**config.mk**
```make
export PLATFORM = ihp-sg13g2
export DESIGN_NAME = register_fifo
export DESIGN_NICKNAME = d
export VERILOG_FILES = /design/src/rtl/fifo_pkg.sv /design/src/rtl/register_nb.sv /design/src/rtl/register_fifo.sv
export SDC_FILE = /design/constraint.sdc
export NUM_CORES = 1
export LEC_CHECK = 0
export ABC_AREA = 0
export BUFFER_PORTS_ARGS = -buffer_cell sg13g2_buf_1
export CORE_MARGIN = 20
export CORE_UTILIZATION = 40
export CTS_BUF_LIST = sg13g2_buf_4 sg13g2_buf_8
export CTS_CLUSTER_SIZE = 5
export DETAILED_ROUTE_END_ITERATION = 10
export RECOVER_POWER = 50
export SYNTH_ARGS = -nofsm -noshare
export SYNTH_HDL_FRONTEND = slang
export SYNTH_SLANG_ARGS = --single-unit
```
**constraint.sdc**
```tcl
create_clock -name clk -period 1.2 [get_ports clk]
set_input_delay 0.12 -clock clk [delete_from_list [all_inputs] [get_ports clk]]
set_output_delay 0.12 -clock clk [all_outputs]
set_load 0.02 [all_outputs]
```
**src/rtl/fifo_pkg.sv**
```systemverilog
// Shared sizing and pointer helpers for the register-based FIFO.
// Pointer and count widths are derived here so every file agrees on them.
package fifo_pkg;

  function automatic int unsigned ptr_width(input int unsigned depth);
    return (depth <= 2) ? 1 : $clog2(depth);
  endfunction

  function automatic int unsigned cnt_width(input int unsigned depth);
    return $clog2(depth + 1);
  endfunction

  // Wraps with an explicit compare so non-power-of-two depths stay in range.
  function automatic int unsigned incr_wrap(input int unsigned ptr,
                                            input int unsigned depth);
    return (ptr == depth - 1) ? 0 : ptr + 1;
  endfunction

endpackage

```
**src/rtl/register_nb.sv**
```systemverilog
// NBITS-wide enable register with asynchronous active-high reset.
// Used for every storage entry, both pointers and the occupancy count.
module register_nb #(
  parameter int NBITS = 8
) (
  input  logic             clk,
  input  logic             rst,
  input  logic             en,
  input  logic [NBITS-1:0] d,
  output logic [NBITS-1:0] q
);

  always_ff @(posedge clk or posedge rst) begin
    if (rst) begin
      q <= '0;
    end else if (en) begin
      q <= d;
    end
  end

endmodule

```
**src/rtl/register_fifo.sv**
```systemverilog
// Parametrised FIFO with val/rdy handshakes, occupancy count and synchronous flush.
// All outputs come from registered state; no input-to-output paths exist.
module register_fifo
  import fifo_pkg::*;
#(
  parameter int NBITS = 8,
  parameter int DEPTH = 4
) (
  input  logic                       clk,
  input  logic                       rst,
  input  logic                       clear,
  input  logic                       enq_val,
  output logic                       enq_rdy,
  input  logic [NBITS-1:0]           enq_msg,
  output logic                       deq_val,
  input  logic                       deq_rdy,
  output logic [NBITS-1:0]           deq_msg,
  output logic [$clog2(DEPTH+1)-1:0] count
);

  localparam int PW = ptr_width(DEPTH);
  localparam int CW = cnt_width(DEPTH);

  logic [PW-1:0]    wr_ptr_q, wr_ptr_d;
  logic [PW-1:0]    rd_ptr_q, rd_ptr_d;
  logic [CW-1:0]    count_q, count_d;
  logic [NBITS-1:0] entry_q [DEPTH];

  logic enq_fire, deq_fire;
  logic wr_ptr_en, rd_ptr_en, count_en;

  assign enq_rdy = (count_q != CW'(DEPTH));
  assign deq_val = (count_q != '0);
  assign count   = count_q;

  // clear wins over both handshakes, so neither side may fire under it.
  assign enq_fire = enq_val && enq_rdy && !clear;
  assign deq_fire = deq_val && deq_rdy && !clear;

  always_comb begin
    wr_ptr_d  = wr_ptr_q;
    rd_ptr_d  = rd_ptr_q;
    count_d   = count_q;
    wr_ptr_en = 1'b0;
    rd_ptr_en = 1'b0;
    count_en  = 1'b0;
    if (clear) begin
      wr_ptr_d  = '0;
      rd_ptr_d  = '0;
      count_d   = '0;
      wr_ptr_en = 1'b1;
      rd_ptr_en = 1'b1;
      count_en  = 1'b1;
    end else begin
      if (enq_fire) begin
        wr_ptr_d  = PW'(incr_wrap(int'(wr_ptr_q), DEPTH));
        wr_ptr_en = 1'b1;
      end
      if (deq_fire) begin
        rd_ptr_d  = PW'(incr_wrap(int'(rd_ptr_q), DEPTH));
        rd_ptr_en = 1'b1;
      end
      if (enq_fire && !deq_fire) begin
        count_d  = count_q + CW'(1);
        count_en = 1'b1;
      end else if (deq_fire && !enq_fire) begin
        count_d  = count_q - CW'(1);
        count_en = 1'b1;
      end
    end
  end

  register_nb #(.NBITS(PW)) u_wr_ptr (
    .clk (clk),
    .rst (rst),
    .en  (wr_ptr_en),
    .d   (wr_ptr_d),
    .q   (wr_ptr_q)
  );

  register_nb #(.NBITS(PW)) u_rd_ptr (
    .clk (clk),
    .rst (rst),
    .en  (rd_ptr_en),
    .d   (rd_ptr_d),
    .q   (rd_ptr_q)
  );

  register_nb #(.NBITS(CW)) u_count (
    .clk (clk),
    .rst (rst),
    .en  (count_en),
    .d   (count_d),
    .q   (count_q)
  );

  for (genvar i = 0; i < DEPTH; i++) begin : g_entry
    register_nb #(.NBITS(NBITS)) u_entry (
      .clk (clk),
      .rst (rst),
      .en  (enq_fire && (wr_ptr_q == PW'(i))),
      .d   (enq_msg),
      .q   (entry_q[i])
    );
  end

  // Read mux is a compare chain so pointer codes >= DEPTH never index out of range.
  always_comb begin
    deq_msg = '0;
    for (int k = 0; k < DEPTH; k++) begin
      if (rd_ptr_q == PW'(k)) deq_msg = entry_q[k];
    end
  end

endmodule

```
==> flow_summary.ini, run 1 <==
[logic_synthesis]
yosysTopAreaCell = dfrbpq_1
yosysUniqueCellTypes = 28
synthTopCellsByCount = 39 x dfrbpq_1, 32 x mux2_1, 8 x mux4_1
ys_warn_count = 1
syn-num-nets = 148
synth_cells = 135
synthesis.area_mm2 = 0.00340
synth_area_leaders = dfrbpq_1 56%, mux2_1 17%, mux4_1 9.0%
yosysMostFrequentCell = dfrbpq_1
synth-seq-cells = 39
avgSynthCellArea_um2 = 25.2
synth_top_cell_area_share_pct = 56.3
ys.flop_type = dfrbpq_1
synth-seq-area-share_pct = 56.3

[floorplanning]
fp.dieH_um = 132
start_util_pct = 42.6
dieArea_mm2 = 0.0175
die_x_um = 132
tap_cells = 0
core_area_mm2 = 0.00797
fp-row-count = 23
ios = 26

[layout]
num_antenna_cells = 0
multi_input_area_mm2 = 0.00132
fin_nets = 195
ff_latch_area_mm2 = 0.00192
finalNonFillerCells = 181
num-fill-cells = 461
drive_above_1_share_pct = 9.94
areaGrowthSynthToFinish_pct = 10.1
fin_area_mm2 = 0.00374

[routing]
drtIter0Drc = 77
drcViolationCount = 0
wl_um = 5770
dr.pass1.iters = 4
vias = 1228
ant_nets = 0
routed_via_density = 6.78
routedWlPerCell_um = 31.9

[sta]
finalSetupTns_ps = 0
relSlewSlack_pct = 90.5
drv_fanout = 0
min_period_ps = 1080
max_freq_mhz = 926
tightestPinTransition_ps = 239
timing_hold_violations_final = 0
drv_slew = 0
rsz0062_at_grt = false
setup_viol = 0
hold_ws_ps = 121
fin_crit_sh_pct = 90.0
fin_skew_ps = 5.61

[place]
hpwl_um = 4390
gp_congestion = 0.476
place_area_mm2 = 0.00360
dp.cells = 171
io_buffers = 25

[worst_hold_path]
hold_depth = 2
min_to = g_entry[2].u_entry.q[5]
hold_class = primary input to flop
hp-start = enq_msg[5]

[pwr]
power_mw = 3.34
peakVddDrop_mv = 3.95
power_leakage_nw = 283
power.density_mw_per_mm2 = 893

[clock_network]
clk_latency_ps = 230
ctsHoldBuffers = 0
post-cts-setup-buffers = 0
cts_tree = done
clock_sinks = 39
cts-root-buf = buf_4
htree_levels = 3
clkTransAtPathRegs_ps = 40
cts_inserted_buffers = 9
ctsLongestPathBuffers = 2

[global_routing]
grt_pass1_vias = 1317
grt_max_degree = 9
grt_use_total_pct = 4.88
grt_pass1_wl_um = 9040
antenna_found_initial = 0
grt_overflow = 0

[outcome]
outcome = finished clean

[worst_setup_path]
cp-startpoint = u_rd_ptr.q[0]
slowest_delay_ps = 270
worstSetupStartpointType = flop
worstPathMaxFanout = 6
endpoint_kind = output port
cpMaxStageDelayCell = dfrbpq_2
cp.required_ps = 1080
reg2regPathDepth = 5
crit_type = flop to output port
rrSetupSlack_ps = 170
worstPathArrival_ps = 960
r2r-start = u_count.q[1]
r2r_end = g_entry[3].u_entry.q[0]
crit_chain = buf_8 > mux4_1 > buf_1

[flow_run]
maxCapViolations = 0
[per-stage QoR]
| step | setup WS [ps] | util, % |
|---|---|---|
| global route | 51.5 | 46.9 |
| floorplan | 158 | - |
| detailed placement | 88.4 | 45.1 |
| finish | 120 | 46.9 |
| CTS | 45.5 | 46.8 |
| global placement | 179 | 45.1 |
[cell families after synthesis]
kind of cell	after synthesis	synth area share, %
buf+inv	13	4.86
mux	40	26.1
simple gates	26	6.94
xor+xnor	4	1.71
compound gates	13	4.16
flops	39	56.3
[repair_timing]
| item | 4_1_cts | 5_1_grt |
|---|---|---|
| pin swaps | 0 | 1 |
| endpoints found under the setup margin | 4 | 13 |
| gates resized for setup | 1 | 3 |
| endpoints found under the hold margin | 0 | 0 |
[layer usage]
metal | global-route usage [%] | routed length, um | up-vias | share of wire, %
Metal5 | 0 | 0 | - | 0
Metal4 | 0 | 114 | 0 | 2.0
Metal3 | 7.30 | 2440 | 22 | 42
Metal2 | 12.9 | 3210 | 584 | 56
Metal1 | - | - | 622 | -
[cells in the final DEF, fill, tap and decap left out, types with 2 or more instances in the layout]
cell	count
nand3_1	3
nand4_1	2
nand2_1	5
buf_4	9
mux2_1	32
inv_1	5
o21ai_1	5
mux4_1	8
nor2_1	6
buf_1	43
nand2b_1	4
a21oi_1	2
dfrbpq_1	36
a221oi_1	2
xor2_1	3
dfrbpq_2	3
a22oi_1	2
[layout make-up]
| type | instances | area share (%) |
|---|---|---|
| multi-input combinational | 83 | 35.3 |
| timing repair buffer | 45 | 9.22 |
| sequential | 39 | 51.2 |
| clock inverter | 1 | 0.146 |
| clock buffer | 9 | 3.49 |
| inverter | 4 | 0.582 |
[worst max-delay path by stage]
| stage | endpoint | depth (start not counted) |
|---|---|---|
| after CTS | deq_msg[7] | 2 |
| after global placement | g_entry[0].u_entry.q[7] | 5 |
| after floorplan | g_entry[3].u_entry.q[0] | 6 |
| final | deq_msg[5] | 3 |
| after detailed placement | g_entry[3].u_entry.q[5] | 5 |
| after global routing | deq_msg[4] | 3 |
[worst max-delay path, delay by kind of cell (launching register included)]
family   cells  cell delay, ps
flops        1             270
buf+inv      2             250
mux          1             220
[sequential cells by signal, summed over array words and instances (netlist names)]
| name | count |
|---|---|
| g_entry.u_entry.q | 32 |
| u_count.q | 3 |
| u_rd_ptr.q | 2 |
| u_wr_ptr.q | 2 |
[power by group]
group / switching, mW / total, mW / internal, mW
clock: 0.285 / 0.563 / 0.277
sequential: 0.117 / 2.29 / 2.17
combinational: 0.201 / 0.490 / 0.290
total: 0.603 / 3.34 / 2.74
Note: power is estimated with default switching activity, not from simulation.
==> inputs of run 2 (changes only) <==
Settings changed: CORE_MARGIN 20 to not set.
==> flow_summary.ini, run 2 (synthesized netlist as in run 1, its figures left out) <==
[routing]
vias = 1202
drcViolationCount = 0
wl_metal4_um = 50
wirelength_metal2_um = 3230
routed_via_density = 6.57
drtIter0Drc = 69
ant_nets = 0
routedWlPerCell_um = 30.2
routed-wl-metal3_um = 2250
wl_um = 5530
dr.pass1.iters = 4

[sta]
finalSetupTns_ps = 0
rsz0062_at_grt = false
fin_skew_ps = 3.45
drv_fanout = 0
timing_hold_violations_final = 0
setup_viol = 0
tightestPinTransition_ps = 231
setup_ws_ps = 113
relSlewSlack_pct = 90.8
drv_slew = 0
min_period_ps = 1090
max_freq_mhz = 920
fin_crit_sh_pct = 90.6

[clock_network]
clock_sinks = 39
cts_tree = done
cts_inserted_buffers = 9
post-cts-setup-buffers = 0
clkTransAtPathRegs_ps = 40
htree_levels = 3
cts-root-buf = buf_4
ctsLongestPathBuffers = 2
clk_latency_ps = 220

[floorplanning]
die_x_um = 127
fp.dieH_um = 127
tap_cells = 0
core_area_mm2 = 0.00832
dieArea_mm2 = 0.0162
fp-row-count = 24
start_util_pct = 40.8
ios = 26

[place]
place_area_mm2 = 0.00363
hpwl_um = 4160
gp_congestion = 0.455
io_buffers = 25
place_ws_ps = 118

[outcome]
outcome = finished clean

[worst_setup_path]
cp-startpoint = u_count.q[0]
crit_type = flop to flop
r2r_end = g_entry[3].u_entry.q[0]
reg2regPathDepth = 5
rrSetupSlack_ps = 110
cp.required_ps = 1310
worstSetupStartpointType = flop
crit_end = g_entry[3].u_entry.q[0]
endpoint_kind = flop
r2r-start = u_count.q[0]
worstPathArrival_ps = 1190
worstPathMaxFanout = 6

[global_routing]
grt_pass1_vias = 1358
grt_max_degree = 9
antenna_found_initial = 0
grt_overflow = 0
grt_use_total_pct = 5.18
grt_pass1_wl_um = 9010

[layout]
drive_above_1_share_pct = 9.84
regMostFlops = g_entry.u_entry.q
num_antenna_cells = 0
final_common_cell = buf_1
areaGrowthSynthToFinish_pct = 10.5
top_regs = g_entry.u_entry.q: 32 flops, u_count.q: 3 flops
largest_reg_flops = 32
fin_area_mm2 = 0.00375
final_cell_mix = 44 x buf_1, 37 x dfrbpq_1, 32 x mux2_1
fin_nets = 197
num-fill-cells = 490

[pwr]
peakVddDrop_mv = 4.23
comb_power_share_pct = 14.7
p_sw_share_pct = 17.9
power.density_mw_per_mm2 = 889
pwr-share-seq_pct = 68.5
power_mw = 3.34
power_frac_clock_pct = 16.8
p_int_mw = 2.74
power_leakage_nw = 304
switchingPower_uw = 599

[worst_hold_path]
hold_class = primary input to flop

[flow_run]
maxCapViolations = 0
run 2: cell types whose count changed in the layout (fill, tap and decap cells not counted), sizes merged:
cell / previous run / this run
buf: 54 / 56
run 2: worst min-delay path by stage:
stage,from,to,slack (ps),depth (start not counted)
final,enq_msg[5],g_entry[2].u_entry.q[5],130,2
after global routing,enq_msg[2],g_entry[3].u_entry.q[2],110,2
after CTS,enq_msg[5],g_entry[2].u_entry.q[5],120,2
after detailed placement,g_entry[1].u_entry.q[0],g_entry[1].u_entry.q[0],310,1
after global placement,g_entry[0].u_entry.q[3],g_entry[0].u_entry.q[3],310,1
after floorplan,clear,u_count.q[1],170,1
run 2: stage by stage:
step / hold WS (ps) / util, % / cells
after floorplan: 173 / - / 135
after global placement: 308 / 43.6 / 173
after detailed placement: 309 / 43.6 / 173
after CTS: 121 / 45.3 / 183
after global routing: 115 / 45.1 / 183
final: 129 / 45.1 / 183
run 2: layout make-up:
cell class / instances / area, um2 / share of cell area [%]
sequential: 39 / 1910 / 51.0
multi-input combinational: 83 / 1320 / 35.2
timing repair buffer: 47 / 361 / 9.62
clock buffer: 9 / 131 / 3.48
inverter: 4 / 21.8 / 0.580
clock inverter: 1 / 5.44 / 0.145
run 2: layer usage:
metal	vias to the layer above	share of wire, %	global-route usage, %
Metal1	633	-	-
Metal2	560	58	13.7
Metal3	9	41	7.72
Metal5	-	0	0
Metal4	0	0.90	0
run 2: worst max-delay path, cell delays in order, from the launching register on:
cell	delay, ps
dfrbpq_1	250
nor2_2	90
a21oi_2	150
nand4_1	160
buf_1	160
mux2_1	160
run 2: timing repair:
action / CTS / global route
resized for setup: 0 / 4
setup endpoints to repair: 0 / 18
hold buffers: 0 / 0
run 2: power by group through the flow:
stage	sequential (mW)	combinational, mW	clock [mW]
2_1_floorplan	2.26	0.398	0
3_3_place_gp	2.30	0.489	0
3_5_place_dp	2.31	0.496	0
4_1_cts	2.29	0.502	0.570
5_1_grt	2.32	0.535	0.621
6_report	2.29	0.490	0.561
==> inputs of run 3 (changes only) <==
Settings changed: ABC_AREA 0 to 1.
==> flow_summary.ini, run 3 <==
[sta]
timing_hold_violations_final = 0
drv_fanout = 0
min_period_ps = 1120
tightestPinTransition_ps = 241
drv_slew = 0
setup_ws_ps = 79.3
relSlewSlack_pct = 90.4
rsz0062_at_grt = true
max_freq_mhz = 892
setup_viol = 0
fin_crit_sh_pct = 93.4
fin_skew_ps = 3.28

[pwr]
pwr-share-seq_pct = 61.5
power.density_mw_per_mm2 = 1160
comb_power_share_pct = 25.7
power_leakage_nw = 293
switchingPower_mw = 1.17
peakVddDrop_mv = 6.45
p_int_mw = 3.19
power_frac_clock_pct = 12.8
p_sw_share_pct = 26.9

[worst_setup_path]
r2r_end = u_count.q[2]
worstPathArrival_ps = 1000
rrSetupSlack_ps = 140
worstPathMaxFanout = 5
worstSetupStartpointType = flop
crit_path_frequent_cell = buf_2
slowest_delay_ps = 210
cp.required_ps = 1080
reg2regPathDepth = 10
crit_chain = inv_1 > nor2_1 > buf_2 > a22oi_1 > nand3_1 > buf_2
cpMaxStageDelayCell = dfrbpq_1
endpoint_kind = output port
crit_type = flop to output port
r2r-start = u_count.q[1]

[worst_hold_path]
min_to = g_entry[2].u_entry.q[5]
hold_depth = 3
hp-start = enq_msg[5]
hold_class = primary input to flop

[routing]
wl_um = 5830
routedWlPerCell_um = 22.4
routed_via_density = 5.88
vias = 1529
drcViolationCount = 0
drtIter0Drc = 65
ant_nets = 0
dr.pass1.iters = 4

[place]
gp_congestion = 0.471
place_ws_ps = 75.8
io_buffers = 25
hpwl_um = 4510
place_area_mm2 = 0.00357

[clock_network]
cts_inserted_buffers = 9
clk_latency_ps = 220
htree_levels = 3
cts_tree = done
ctsHoldBuffers = 0
ctsLongestPathBuffers = 2
clkTransAtPathRegs_ps = 40
clock_sinks = 39
cts-root-buf = buf_4

[global_routing]
grt_max_degree = 9
grt_overflow = 0
grt_pass1_wl_um = 9220
antenna_found_initial = 0
grt_pass1_vias = 1593
grt_use_total_pct = 5.32

[logic_synthesis]
yosysMostFrequentCell = nand2_1
synth_area_leaders = dfrbpq_1 56%, nand2_1 12%, o21ai_1 9.6%
avgSynthCellArea_um2 = 16.5
syn-num-nets = 219
ys.flop_type = dfrbpq_1
synthTopCellsByCount = 56 x nand2_1, 39 x dfrbpq_1, 36 x o21ai_1
synth_top_cell_area_share_pct = 56.1
ys_warn_count = 1
synth_cells = 206
yosysTopAreaCell = dfrbpq_1
synth-seq-area-share_pct = 56.1
yosysUniqueCellTypes = 17
synthesis.area_mm2 = 0.00341
synth-seq-cells = 39

[layout]
drive_above_1_share_pct = 14.6
largest_reg_flops = 32
final_common_cell = nand2_1
regMostFlops = g_entry.u_entry.q
fin_nets = 274
num_antenna_cells = 0
fin_area_mm2 = 0.00377
top_regs = g_entry.u_entry.q: 32 flops, u_count.q: 3 flops
final_cell_mix = 56 x nand2_1, 38 x buf_1, 37 x dfrbpq_1
areaGrowthSynthToFinish_pct = 10.7

[floorplanning]
core_area_mm2 = 0.00832
tap_cells = 0
ios = 26
fp-row-count = 24
dieArea_mm2 = 0.0162
start_util_pct = 40.9
die_x_um = 127
fp.dieH_um = 127

[flow_run]
maxCapViolations = 0

[outcome]
outcome = finished clean
[run 3: repair_timing]
action / CTS / global route
hold endpoints to repair: 0 / 0
gates resized for setup: 0 / 15
setup buffers: 0 / 4
endpoints found under the setup margin: 0 / 36
[run 3: worst max-delay path by stage]
stage                  start                       to  slack [ps]  depth (start not counted)
3_3_place_gp           clear  g_entry[0].u_entry.q[4]         100                          7
2_1_floorplan   u_count.q[0]             u_count.q[2]         120                          9
6_report       u_rd_ptr.q[1]               deq_msg[4]          80                          6
5_1_grt        u_rd_ptr.q[0]               deq_msg[4]          -4                          6
3_5_place_dp    u_count.q[0]  g_entry[1].u_entry.q[3]          80                          7
4_1_cts        u_rd_ptr.q[0]               deq_msg[4]          10                          6
[run 3: logic make-up (layout without fill, tap and decap cells)]
kind of cell	count (synthesis)	after routing	synth area share, %
flip-flops	39	39	56.1
XOR/XNOR	1	1	0.426
buffers and inverters	29	83	9.22
AND/OR/NAND/NOR	88	88	20.7
AO/OA/AOI/OAI	49	49	13.6
[run 3: power by group through the flow]
stage	logic (mW)	registers [mW]	clock network (mW)
floorplan	0.761	2.67	0
global placement	1.08	2.69	0
detailed placement	1.11	2.69	0
CTS	1.11	2.68	0.579
global route	1.26	2.72	0.631
finish	1.12	2.68	0.559
[run 3: critical path, delay by kind of cell (launching register included)]
family	cells	cell delay, ps
buffers and inverters	3	300
AND/OR/NAND/NOR	2	170
AO/OA/AOI/OAI	1	90
flip-flops	1	210
[run 3: metrics by stage]
| stage | instances | hold WS (ps) | TNS (ps) | power, mW | util (%) |
|---|---|---|---|---|---|
| 2_1_floorplan | 206 | 252 | 0 | 3.43 | - |
| 3_3_place_gp | 246 | 277 | 0 | 3.77 | 42.9 |
| 3_5_place_dp | 246 | 281 | 0 | 3.80 | 42.9 |
| 4_1_cts | 256 | 116 | 0 | 4.37 | 44.5 |
| 5_1_grt | 260 | 118 | -4.42 | 4.61 | 45.3 |
| 6_report | 260 | 122 | 0 | 4.36 | 45.3 |
[run 3: layout make-up]
class | count | area (um2)
multi-input cells | 138 | 1180
flip-flops and latches | 39 | 1910
clock inverters | 1 | 5.44
inverters | 21 | 120
fillers | 542 | 4550
repair buffers | 52 | 414
clock buffers | 9 | 131
[run 3: routing by layer]
metal / share of wire, % / track usage [%] / wire length, um
Metal3: 47 / 8.93 / 2760
Metal5: 0 / 0 / 0
Metal4: 1.0 / 0 / 61
Metal2: 52 / 12.8 / 3010
